[src/rtl/mem_arbiter_pkg.sv]
// mem_arbiter_pkg
// Shared memory-bus definitions for the core's memory path: address/data
// widths and the funct3 access-size codes (SEL_*), plus the grant-select
// encoding used inside the arbiter. The `define forms are the shared
// header values; the package re-exports them as typed localparams.
`ifndef MEM_ARBITER_DEFINES
`define MEM_ARBITER_DEFINES
`define ADDR_LEN 32
`define DATA_LEN 64
`define SEL_BYTE 3'b000
`define SEL_HALF 3'b001
`define SEL_WORD 3'b010
`define SEL_DWRD 3'b011
`define SEL_BYTU 3'b100
`define SEL_HLFU 3'b101
`define SEL_WRDU 3'b110
`endif

package mem_arbiter_pkg;

  localparam int ADDR_LEN = `ADDR_LEN;
  localparam int DATA_LEN = `DATA_LEN;

  localparam logic [2:0] SEL_BYTE = `SEL_BYTE;
  localparam logic [2:0] SEL_HALF = `SEL_HALF;
  localparam logic [2:0] SEL_WORD = `SEL_WORD;
  localparam logic [2:0] SEL_DWRD = `SEL_DWRD;
  localparam logic [2:0] SEL_BYTU = `SEL_BYTU;
  localparam logic [2:0] SEL_HLFU = `SEL_HLFU;
  localparam logic [2:0] SEL_WRDU = `SEL_WRDU;

  // Which port (if any) owns the memory this cycle.
  typedef enum logic [1:0] {
    GNT_NONE = 2'd0,
    GNT_P0   = 2'd1,
    GNT_P1   = 2'd2
  } gnt_sel_e;

endpackage

[src/rtl/mem_arbiter.sv]
// mem_arbiter
// Two-port arbiter in front of a single-ported memory with combinational
// read and clocked write. Port 0 is instruction fetch (read-only), port 1 is
// load/store. Port 1 wins contention until it has won STARVE_MAX contended
// grants in a row, after which port 0 is forced through.
//
// Handshake: a requester holds pX_req and its fields stable until it sees
// pX_gnt=1 in the same cycle; dropping req before grant is a legal abort.
// A grant is a completed transfer: pX_rvalid pulses exactly one cycle later
// carrying the read data (or 0 for a store acknowledge on port 1).
//
// Ports:
//   clk, rst_n            clock, asynchronous active-low reset
//   p0_req/addr/funct3    fetch request;  p0_gnt, p0_rvalid, p0_rdata response
//   p1_req/we/addr/funct3/wdata  load/store request; p1_gnt/rvalid/rdata
//   mem_wen (active low), mem_funct3, mem_waddr, mem_raddr, mem_wdata -> memory
//   mem_rdata             combinational read data from memory
//   dbg_starve_cnt        current starvation counter (observability)
module mem_arbiter
  import mem_arbiter_pkg::*;
#(
  parameter int STARVE_MAX = 4,
  localparam int CNT_W = $clog2(STARVE_MAX + 1)
) (
  input  logic                 clk,
  input  logic                 rst_n,
  input  logic                 p0_req,
  input  logic [`ADDR_LEN-1:0] p0_addr,
  input  logic [2:0]           p0_funct3,
  output logic                 p0_gnt,
  output logic                 p0_rvalid,
  output logic [`DATA_LEN-1:0] p0_rdata,
  input  logic                 p1_req,
  input  logic                 p1_we,
  input  logic [`ADDR_LEN-1:0] p1_addr,
  input  logic [2:0]           p1_funct3,
  input  logic [`DATA_LEN-1:0] p1_wdata,
  output logic                 p1_gnt,
  output logic                 p1_rvalid,
  output logic [`DATA_LEN-1:0] p1_rdata,
  output logic                 mem_wen,
  output logic [2:0]           mem_funct3,
  output logic [`ADDR_LEN-1:0] mem_waddr,
  output logic [`ADDR_LEN-1:0] mem_raddr,
  output logic [`DATA_LEN-1:0] mem_wdata,
  input  logic [`DATA_LEN-1:0] mem_rdata,
  output logic [CNT_W-1:0]     dbg_starve_cnt
);

  localparam logic [CNT_W-1:0] STARVE_MAX_C = CNT_W'(STARVE_MAX);

  logic [CNT_W-1:0]     r_starve_cnt;
  logic                 r_p0_rvalid;
  logic                 r_p1_rvalid;
  logic [`DATA_LEN-1:0] r_p0_rdata;
  logic [`DATA_LEN-1:0] r_p1_rdata;
  gnt_sel_e             w_sel;

  // Grant decision. Gated by rst_n so nothing is granted (and nothing is
  // written) while reset is held, independent of the request inputs.
  always_comb begin
    w_sel = GNT_NONE;
    if (rst_n) begin
      if (p1_req && (!p0_req || (r_starve_cnt < STARVE_MAX_C))) begin
        w_sel = GNT_P1;
      end else if (p0_req) begin
        w_sel = GNT_P0;
      end
    end
  end

  // Memory-side mux: idle cycles drive zeros and a deasserted write enable.
  always_comb begin
    mem_wen    = 1'b1;
    mem_funct3 = 3'b000;
    mem_waddr  = '0;
    mem_raddr  = '0;
    mem_wdata  = '0;
    case (w_sel)
      GNT_P0: begin
        mem_funct3 = p0_funct3;
        mem_waddr  = p0_addr;
        mem_raddr  = p0_addr;
      end
      GNT_P1: begin
        mem_funct3 = p1_funct3;
        mem_waddr  = p1_addr;
        mem_raddr  = p1_addr;
        if (p1_we) begin
          mem_wen   = 1'b0;
          mem_wdata = p1_wdata;
        end
      end
      default: ;
    endcase
  end

  always_ff @(posedge clk or negedge rst_n) begin
    if (!rst_n) begin
      r_starve_cnt <= '0;
      r_p0_rvalid  <= 1'b0;
      r_p1_rvalid  <= 1'b0;
      r_p0_rdata   <= '0;
      r_p1_rdata   <= '0;
    end else begin
      // A p1 grant with p0_req high is necessarily a contended grant.
      if (!p0_req || (w_sel == GNT_P0)) begin
        r_starve_cnt <= '0;
      end else if ((w_sel == GNT_P1) && (r_starve_cnt < STARVE_MAX_C)) begin
        r_starve_cnt <= r_starve_cnt + CNT_W'(1);
      end

      r_p0_rvalid <= (w_sel == GNT_P0);
      r_p1_rvalid <= (w_sel == GNT_P1);
      if (w_sel == GNT_P0) begin
        r_p0_rdata <= mem_rdata;
      end
      if (w_sel == GNT_P1) begin
        r_p1_rdata <= p1_we ? '0 : mem_rdata;
      end
    end
  end

  assign p0_gnt         = (w_sel == GNT_P0);
  assign p1_gnt         = (w_sel == GNT_P1);
  assign p0_rvalid      = r_p0_rvalid;
  assign p1_rvalid      = r_p1_rvalid;
  assign p0_rdata       = r_p0_rdata;
  assign p1_rdata       = r_p1_rdata;
  assign dbg_starve_cnt = r_starve_cnt;

endmodule

[config.mk]
export PLATFORM = ihp-sg13g2
export DESIGN_NAME = mem_arbiter
export DESIGN_NICKNAME = d
export VERILOG_FILES = /design/src/rtl/mem_arbiter_pkg.sv /design/src/rtl/mem_arbiter.sv
export SDC_FILE = /design/constraint.sdc
export NUM_CORES = 1
export LEC_CHECK = 0
export BUFFER_PORTS_ARGS = -buffer_cell sg13g2_buf_4
export CAP_MARGIN = 20
export CORE_MARGIN = 20
export CORE_UTILIZATION = 49
export DETAILED_ROUTE_END_ITERATION = 12
export HOLD_SLACK_MARGIN = 0.06
export PLACE_DENSITY_LB_ADDON = 0.25
export SKIP_LAST_GASP = 1
export SLEW_MARGIN = 20
export SYNTH_ARGS = -nofsm -noshare
export SYNTH_HDL_FRONTEND = slang
export SYNTH_SLANG_ARGS = --single-unit
[constraint.sdc]
create_clock -name clk -period 3.4 [get_ports clk]
set_input_delay 0.85 -clock clk [delete_from_list [all_inputs] [get_ports clk]]
set_output_delay 0.85 -clock clk [all_outputs]
set_load 0.01 [all_outputs]
==> flow_summary.json, run 1 <==
{
  "outcome": "complete, but fails checks",
  "violations": "fanout limit",
  "synthCells": 588,
  "skew_ns": 0.00561,
  "drv_slew": 0,
  "syn_to_final_growth_pct": 63.0,
  "power_density_nw_per_um2": 267,
  "gr-total-overflow": 0,
  "path_class": "in2out",
  "portBuffers": 469,
  "grt_pass1_wl_um": 59000,
  "via_count": 6150,
  "setup_ws_ns": 0.602,
  "place_congestion": 0.737,
  "rows": 41,
  "yosysWarnings": 1,
  "insertion_delay_ns": 0.36,
  "hp-class": "reg2reg",
  "fin_nets": 1320,
  "power_mw": 5.33,
  "clkTransAtPathRegs_ns": 0.02,
  "syn_nets": 791,
  "min_period_ns": 2.80,
  "power.leakage_nw": 519,
  "clkSinkCount": 133,
  "crit_path_end_kind": "primary output",
  "ys_seq_area_frac": 0.532,
  "final_area_um2": 20000,
  "drive_above_1_share": 0.465,
  "die_h_um": 198,
  "tapCellCount": 0,
  "metal4_length_um": 1890,
  "wl_metal2_um": 21500,
  "antenna_found_initial": 0,
  "hpwlAfterDp_um": 35800,
  "wl_per_cell_um": 38.1,
  "fin_util": 0.818,
  "ant_nets": 0,
  "cp.arrival_ns": 1.95,
  "dpl_cell_area_um2": 18400,
  "die_area_um2": 39200,
  "cts_tree": "built",
  "dr.first_iter.drc_count": 280,
  "relSlewSlack": 0.890,
  "core-area_um2": 24400,
  "cts_buffer_depth": 3,
  "drc": 0,
  "ys.flop_type": "dfrbpq_1",
  "pre_cts_ws_ns": 0.627,
  "htree_levels": 5,
  "worst_slew_pin_slew_ns": 0.275,
  "root_buffer": "buf_8",
  "cts-hold-fix-buffers": 0,
  "syn_area_um2": 12200,
  "fin_crit_sh": 0.823,
  "io_pins": 470,
  "fill_cells": 859,
  "cts_resized": 0,
  "fmax_mhz": 357,
  "initial_core_util": 0.502,
  "grt_usage": 0.141,
  "grt_max_degree": 17,
  "setup-tns-final_ns": 0,
  "numCtsBuffers": 49,
  "grt_pass1_vias": 6368,
  "die_w_um": 198,
  "setup_violations": 0,
  "antenna_cells": 0,
  "drt_first_pass_iters": 4,
  "hold_viol_final": 0,
  "wl_um": 42600,
  "crit_fanout": 8,
  "worstPathRequired_ns": 2.55,
  "yosysUniqueCellTypes": 20,
  "rsz0062_at_grt": "false",
  "wl_metal3_um": 19200,
  "drv_fanout": 1,
  "ir_drop_v": 0.00592,
  "cp-start-kind": "input pin",
  "syn_area_per_cell_um2": 20.8,
  "viasPerCell": 5.49,
  "maxCapViolCount": 0,
  "ys_ff_latch": 133,
  "post-cts-setup-buffer-count": 0
}
layout by cell type (no fill, tap or decap):
cell      instances
and2_2            1
nand2b_1          4
and2_1           65
nand4_1           1
nor2b_1          65
mux2_1          128
buf_8            33
a21oi_1           2
and3_1            1
buf_16           16
a21o_1            1
buf_4           469
dfrbpq_1        133
inv_1            43
buf_1            82
nand3b_1          2
nand3_1          36
nand2_2           1
o21ai_1          36
buf_2             1
worst max-delay path: stages:
cell      delay, ns
buf_4          0.06
nand2b_1       0.05
nand3_1        0.25
buf_1          0.22
buf_1          0.18
o21ai_1        0.19
buf_4          0.15
registers in the layout, indices dropped and copies added, names as in the netlist:
name	count
p0_rdata	64
p1_rdata	64
p0_rvalid	1
p1_rvalid	1
dbg_starve_cnt	3
synth_stat cells (2+ instances only):
master / number / share of area
nand3_1: 36 / 0.027
buf_1: 41 / 0.024
o21ai_1: 36 / 0.027
buf_16: 13 / 0.048
buf_8: 9 / 0.017
nor2b_1: 65 / 0.048
buf_2: 6 / 0.0044
a21oi_1: 2 / 0.0015
and2_1: 65 / 0.048
nand3b_1: 2 / 0.0021
mux2_1: 128 / 0.19
buf_4: 5 / 0.0059
dfrbpq_1: 133 / 0.53
nand2b_1: 4 / 0.0030
inv_1: 38 / 0.017
report_power, final:
part           total (mW)  internal (mW)  switching, mW
Clock                1.96           1.40          0.564
Sequential           2.50           2.40         0.0939
Combinational       0.871          0.546          0.325
layout make-up:
type	instances	area, um2	area share
Clock buffer	49	1500	0.0754
Multi-Input combinational cell	343	4290	0.215
Timing Repair Buffer	552	7410	0.371
Inverter	38	207	0.0104
Clock inverter	5	27.2	0.00136
Sequential cell	133	6520	0.326
path summary, 6_finish.rpt:
check	to	slack, ns	cells after the start	from
worst max-delay path	mem_raddr[5]	0.60	7	p1_req
worst min-delay path	p1_rdata[15]	0.32	1	p1_rdata[15]
worst max register to register	p0_rdata[12]	1.62	7	dbg_starve_cnt[2]
worst min register to register	p1_rdata[15]	0.32	1	p1_rdata[15]
max in group asynchronous	p0_rdata[51]	1.49	6	rst_n
min in group asynchronous	p0_rdata[6]	0.89	2	rst_n
cells by family (layout without fill, tap and decap cells):
group | after synthesis | in the layout | synth area share
AO/OA/AOI/OAI | 39 | 39 | 0.0292
buffers and inverters | 112 | 644 | 0.117
flip-flops | 133 | 133 | 0.532
multiplexers | 128 | 128 | 0.190
AND/OR/NAND/NOR | 176 | 176 | 0.132
per-stage QoR:
step	std cells	hold slack, ns
after global placement	1065	0.311
after detailed placement	1066	0.312
final	1120	0.316
after floorplan	588	0.325
after CTS	1120	0.320
after global routing	1120	0.327
routing by layer:
| metal | share of wire | GRT usage |
|---|---|---|
| Metal5 | 0.0011 | 0 |
| Metal4 | 0.044 | 0.00512 |
| Metal3 | 0.45 | 0.223 |
| Metal2 | 0.51 | 0.350 |
Note: power is estimated with default switching activity, not from simulation.
==> run 2, diff against run 1 <==
ABC_AREA = 1   (was not set)
CORE_UTILIZATION = 41   (was 49)
clock period = 2.5 ns   (was 3.4 ns; I/O delays follow)
==> flow_summary.json, run 2 <==
{
  "gr-total-overflow": 0,
  "wl_um": 42700,
  "power.leakage_nw": 726,
  "power_density_nw_per_um2": 355,
  "cts_resized": 0,
  "outcome": "complete, but fails checks",
  "setup_violations": 0,
  "grt_max_degree": 17,
  "maxCapViolCount": 0,
  "skew_ns": 0.00580,
  "die_w_um": 212,
  "rows": 44,
  "ir_drop_v": 0.00891,
  "numCtsBuffers": 49,
  "htree_levels": 5,
  "path_class": "in2out",
  "via_count": 7256,
  "ant_nets": 0,
  "synthTopCellsByCount": "nand2_1 (263), dfrbpq_1 (133), nand3_1 (101)",
  "syn_nets": 1010,
  "die_area_um2": 45000,
  "ys.flop_type": "dfrbpq_1",
  "cp-start-kind": "input pin",
  "grt_usage": 0.123,
  "die_h_um": 212,
  "drt_first_pass_iters": 4,
  "core-area_um2": 28600,
  "cts-hold-fix-buffers": 0,
  "antenna_found_initial": 0,
  "io_pins": 470,
  "clkSinkCount": 133,
  "place_congestion": 0.663,
  "synth_top_area_share": 0.536,
  "fmax_mhz": 432,
  "synthTopCellsByArea": "dfrbpq_1 (54%), nand2_1 (16%), nand3_1 (7.5%), o21ai_1 (7.4%), nor2b_1 (4.9%)",
  "hold_viol_final": 0,
  "viasPerCell": 5.38,
  "cp.arrival_ns": 1.69,
  "crit_path_end_kind": "primary output",
  "clkTransAtPathRegs_ns": 0.02,
  "worst_slew_pin_slew_ns": 0.243,
  "fin_nets": 1549,
  "most-common-layout-cells": "buf_4 (469), nand2_1 (263), dfrbpq_1 (133), buf_1 (106), nand3_1 (101)",
  "worstPathRequired_ns": 1.88,
  "slowest_stage": "o21ai_1",
  "wl_metal2_um": 23200,
  "antenna_cells": 0,
  "metal4_length_um": 987,
  "cts_buffer_depth": 3,
  "grt_pass1_wl_um": 61300,
  "rsz0062_at_grt": "false",
  "tapCellCount": 0,
  "yosysUniqueCellTypes": 16,
  "hp-class": "reg2reg",
  "ys_seq_area_frac": 0.536,
  "syn_area_um2": 12200,
  "root_buffer": "buf_8",
  "initial_core_util": 0.425,
  "hpwlAfterDp_um": 36300,
  "final_area_um2": 20300,
  "grt_pass1_vias": 7681,
  "path_cells": "buf_4 > nand3_1 > buf_1 > buf_2 > buf_1 > o21ai_1 > buf_4",
  "setup-tns-final_ns": 0,
  "syn_to_final_growth_pct": 67.1,
  "insertion_delay_ns": 0.36,
  "relSlewSlack": 0.903,
  "synthCells": 807,
  "synthMostInstantiatedCell": "nand2_1",
  "violations": "fanout limit",
  "syn_area_per_cell_um2": 15.1,
  "yosysTopAreaCell": "dfrbpq_1",
  "fin_crit_sh": 0.925,
  "yosysWarnings": 1,
  "drive_above_1_share": 0.391,
  "setup_ws_ns": 0.187,
  "cts_tree": "built",
  "dr.first_iter.drc_count": 310,
  "wl_per_cell_um": 31.7,
  "max_stage_delay_ns": 0.21,
  "drv_fanout": 1,
  "ys_ff_latch": 133,
  "post-cts-setup-buffer-count": 0,
  "min_period_ns": 2.31,
  "drv_slew": 0,
  "crit_fanout": 8,
  "portBuffers": 469,
  "pre_cts_ws_ns": 0.182,
  "final_common_cell": "buf_4",
  "drc": 0,
  "dpl_cell_area_um2": 18800,
  "wl_metal3_um": 18500
}
-- run 2: logic make-up after synthesis --
family / after synthesis / share of synthesized area
and+or+nand+nor: 437 / 0.287
buffers and inverters: 137 / 0.102
AOI/OAI and AO/OA: 100 / 0.0746
DFF: 133 / 0.536
-- run 2: cell type report --
type / instances / area [um2]
fill: 1313 / 8270
timing repair buffer: 580 / 7620
sequential: 133 / 6520
multi-input combinational: 537 / 4400
clock buffer: 49 / 1500
inverter: 45 / 249
clock inverter: 5 / 27.2
-- run 2: worst max-delay path: cells and delay by family --
| kind | cells | cell delay, ns |
|---|---|---|
| AO/OA/AOI/OAI | 1 | 0.21 |
| buffers and inverters | 5 | 0.68 |
| AND/OR/NAND/NOR | 1 | 0.17 |
-- run 2: through the flow --
step,cells,hold slack (ns),util,total power [mW]
5_1_grt,1349,0.303,0.711,7.43
6_report,1349,0.286,0.711,7.21
3_5_place_dp,1295,0.281,0.657,4.54
4_1_cts,1349,0.288,0.711,7.23
2_1_floorplan,807,0.290,-,3.74
3_3_place_gp,1295,0.277,0.657,4.52
-- run 2: worst paths after layout --
| path | cells after the start | start | slack, ns | end |
|---|---|---|---|---|
| min | 2 | p0_rdata[62] | 0.29 | p0_rdata[62] |
| max reg2reg | 9 | dbg_starve_cnt[2] | 0.86 | p0_rdata[57] |
| max | 7 | rst_n | 0.19 | mem_raddr[23] |
| min reg2reg | 2 | p0_rdata[62] | 0.29 | p0_rdata[62] |
| min in group asynchronous | 1 | rst_n | 0.47 | dbg_starve_cnt[2] |
| max in group asynchronous | 5 | rst_n | 1.01 | p1_rdata[47] |
-- run 2: routing by layer --
metal,track usage,share of wire
Metal2,0.311,0.54
Metal3,0.193,0.43
Metal4,0.00296,0.023
Metal5,0,0
-- run 2: power breakdown --
group	total, mW	switching (mW)	internal (mW)
Sequential	3.37	0.118	3.25
Combinational	1.15	0.514	0.640
Clock	2.69	0.791	1.90
==> run 3, diff against run 2 <==
ABC_AREA = not set   (was 1)
CORE_UTILIZATION = 40   (was 41)
==> flow_summary.json, run 3 (synthesized netlist as in run 1, its figures left out) <==
{
  "ant_nets": 0,
  "initial_core_util": 0.412,
  "grt_max_degree": 17,
  "hpwlAfterDp_um": 35000,
  "setup_violations": 0,
  "max_stage_delay_ns": 0.18,
  "viasPerCell": 5.30,
  "r2r_start": "dbg_starve_cnt[2]",
  "insertion_delay_ns": 0.36,
  "fin_nets": 1317,
  "rrSetupSlack_ns": 0.87,
  "power.leakage_nw": 834,
  "cp.arrival_ns": 1.66,
  "crit_path_end_kind": "primary output",
  "dr.first_iter.drc_count": 262,
  "power_density_nw_per_um2": 362,
  "post-cts-setup-buffer-count": 0,
  "die_area_um2": 46200,
  "worst_slew_pin_slew_ns": 0.238,
  "hp-class": "reg2reg",
  "cts_resized": 0,
  "cts_buffer_depth": 3,
  "grt_pass1_wl_um": 56400,
  "cts_tree": "built",
  "crit_fanout": 8,
  "clkTransAtPathRegs_ns": 0.02,
  "rows": 45,
  "worstPathRequired_ns": 1.88,
  "grt_pass1_vias": 6472,
  "most-common-layout-cells": "buf_4 (470), dfrbpq_1 (133), mux2_1 (128), buf_1 (78)",
  "cts-hold-fix-buffers": 0,
  "drv_fanout": 1,
  "min_period_ns": 2.29,
  "wl_per_cell_um": 35.9,
  "relSlewSlack": 0.905,
  "hp-start": "p1_rdata[50]",
  "violations": "fanout limit",
  "htree_levels": 5,
  "fin_util": 0.671,
  "core-area_um2": 29700,
  "wl_um": 40100,
  "drv_slew": 0,
  "cp-start-kind": "input pin",
  "rsz0062_at_grt": "false",
  "gr-total-overflow": 0,
  "maxCapViolCount": 0,
  "io_pins": 470,
  "clkSinkCount": 133,
  "fmax_mhz": 437,
  "drc": 0,
  "portBuffers": 469,
  "path_class": "in2out",
  "grt_usage": 0.114,
  "syn_to_final_growth_pct": 62.9,
  "outcome": "complete, but fails checks",
  "crit_family": "buffers and inverters",
  "fill_cells": 1378,
  "die_w_um": 215,
  "final_common_cell": "buf_4",
  "worst_hold_path.endpoint": "p1_rdata[50]",
  "numCtsBuffers": 49,
  "drive_above_1_share": 0.467,
  "slowest_stage": "buf_1",
  "fin_crit_sh": 0.915,
  "drt_first_pass_iters": 4,
  "hold_path_depth": 1,
  "die_h_um": 215,
  "antenna_cells": 0,
  "tapCellCount": 0,
  "ir_drop_v": 0.00386,
  "setup-tns-final_ns": 0,
  "via_count": 5919,
  "root_buffer": "buf_8",
  "r2r-end": "p0_rdata[14]",
  "skew_ns": 0.00416,
  "reg2reg_depth": 7,
  "hold_viol_final": 0,
  "antenna_found_initial": 0,
  "power_mw": 7.22,
  "path_buf_inv": 5,
  "place_congestion": 0.647,
  "path_cells": "buf_4 > and2_2 > buf_2 > buf_1 > buf_1 > nand3_1 > o21ai_1 > buf_4"
}
run 3: per-stage QoR:
step | setup WS [ns] | cells | cell area, um2 | hold slack [ns]
6_report | 0.212 | 1117 | 19900 | 0.315
5_1_grt | 0.0961 | 1117 | 19900 | 0.324
4_1_cts | 0.200 | 1117 | 19900 | 0.320
3_5_place_dp | 0.202 | 1063 | 18400 | 0.313
3_3_place_gp | 0.235 | 1063 | 18400 | 0.311
2_1_floorplan | 0.585 | 588 | 12200 | 0.325
run 3: worst max-delay path by stage:
stage	cells after the start	startpoint	slack (ns)	endpoint
2_1_floorplan	6	p1_req	0.59	mem_waddr[0]
3_3_place_gp	8	rst_n	0.23	mem_raddr[0]
3_5_place_dp	8	rst_n	0.20	mem_raddr[3]
4_1_cts	8	rst_n	0.20	mem_raddr[3]
5_1_grt	8	rst_n	0.1	mem_raddr[18]
6_report	8	rst_n	0.21	mem_waddr[2]
run 3: area by class of cell:
class                   count  area, um2  area share
flip-flops and latches    133       6520       0.327
repair buffers            549       7400       0.371
clock inverters             5       27.2     0.00136
multi-input cells         343       4290       0.215
clock buffers              49       1500      0.0754
inverters                  38        207      0.0104
run 3: power breakdown:
part	internal [mW]	switching (mW)	total (mW)
Combinational	0.742	0.427	1.17
Sequential	3.27	0.122	3.39
Clock	1.90	0.758	2.66
Total	5.91	1.31	7.22
run 3: metal layers:
metal | vias to the layer above | global-route usage | part of all wire | wire length, um
Metal2 | 2756 | 0.274 | 0.51 | 20600
Metal3 | 93 | 0.186 | 0.46 | 18600
Metal5 | - | 0 | 0 | 0
Metal1 | 3070 | - | - | -
Metal4 | 0 | 0.00386 | 0.022 | 902
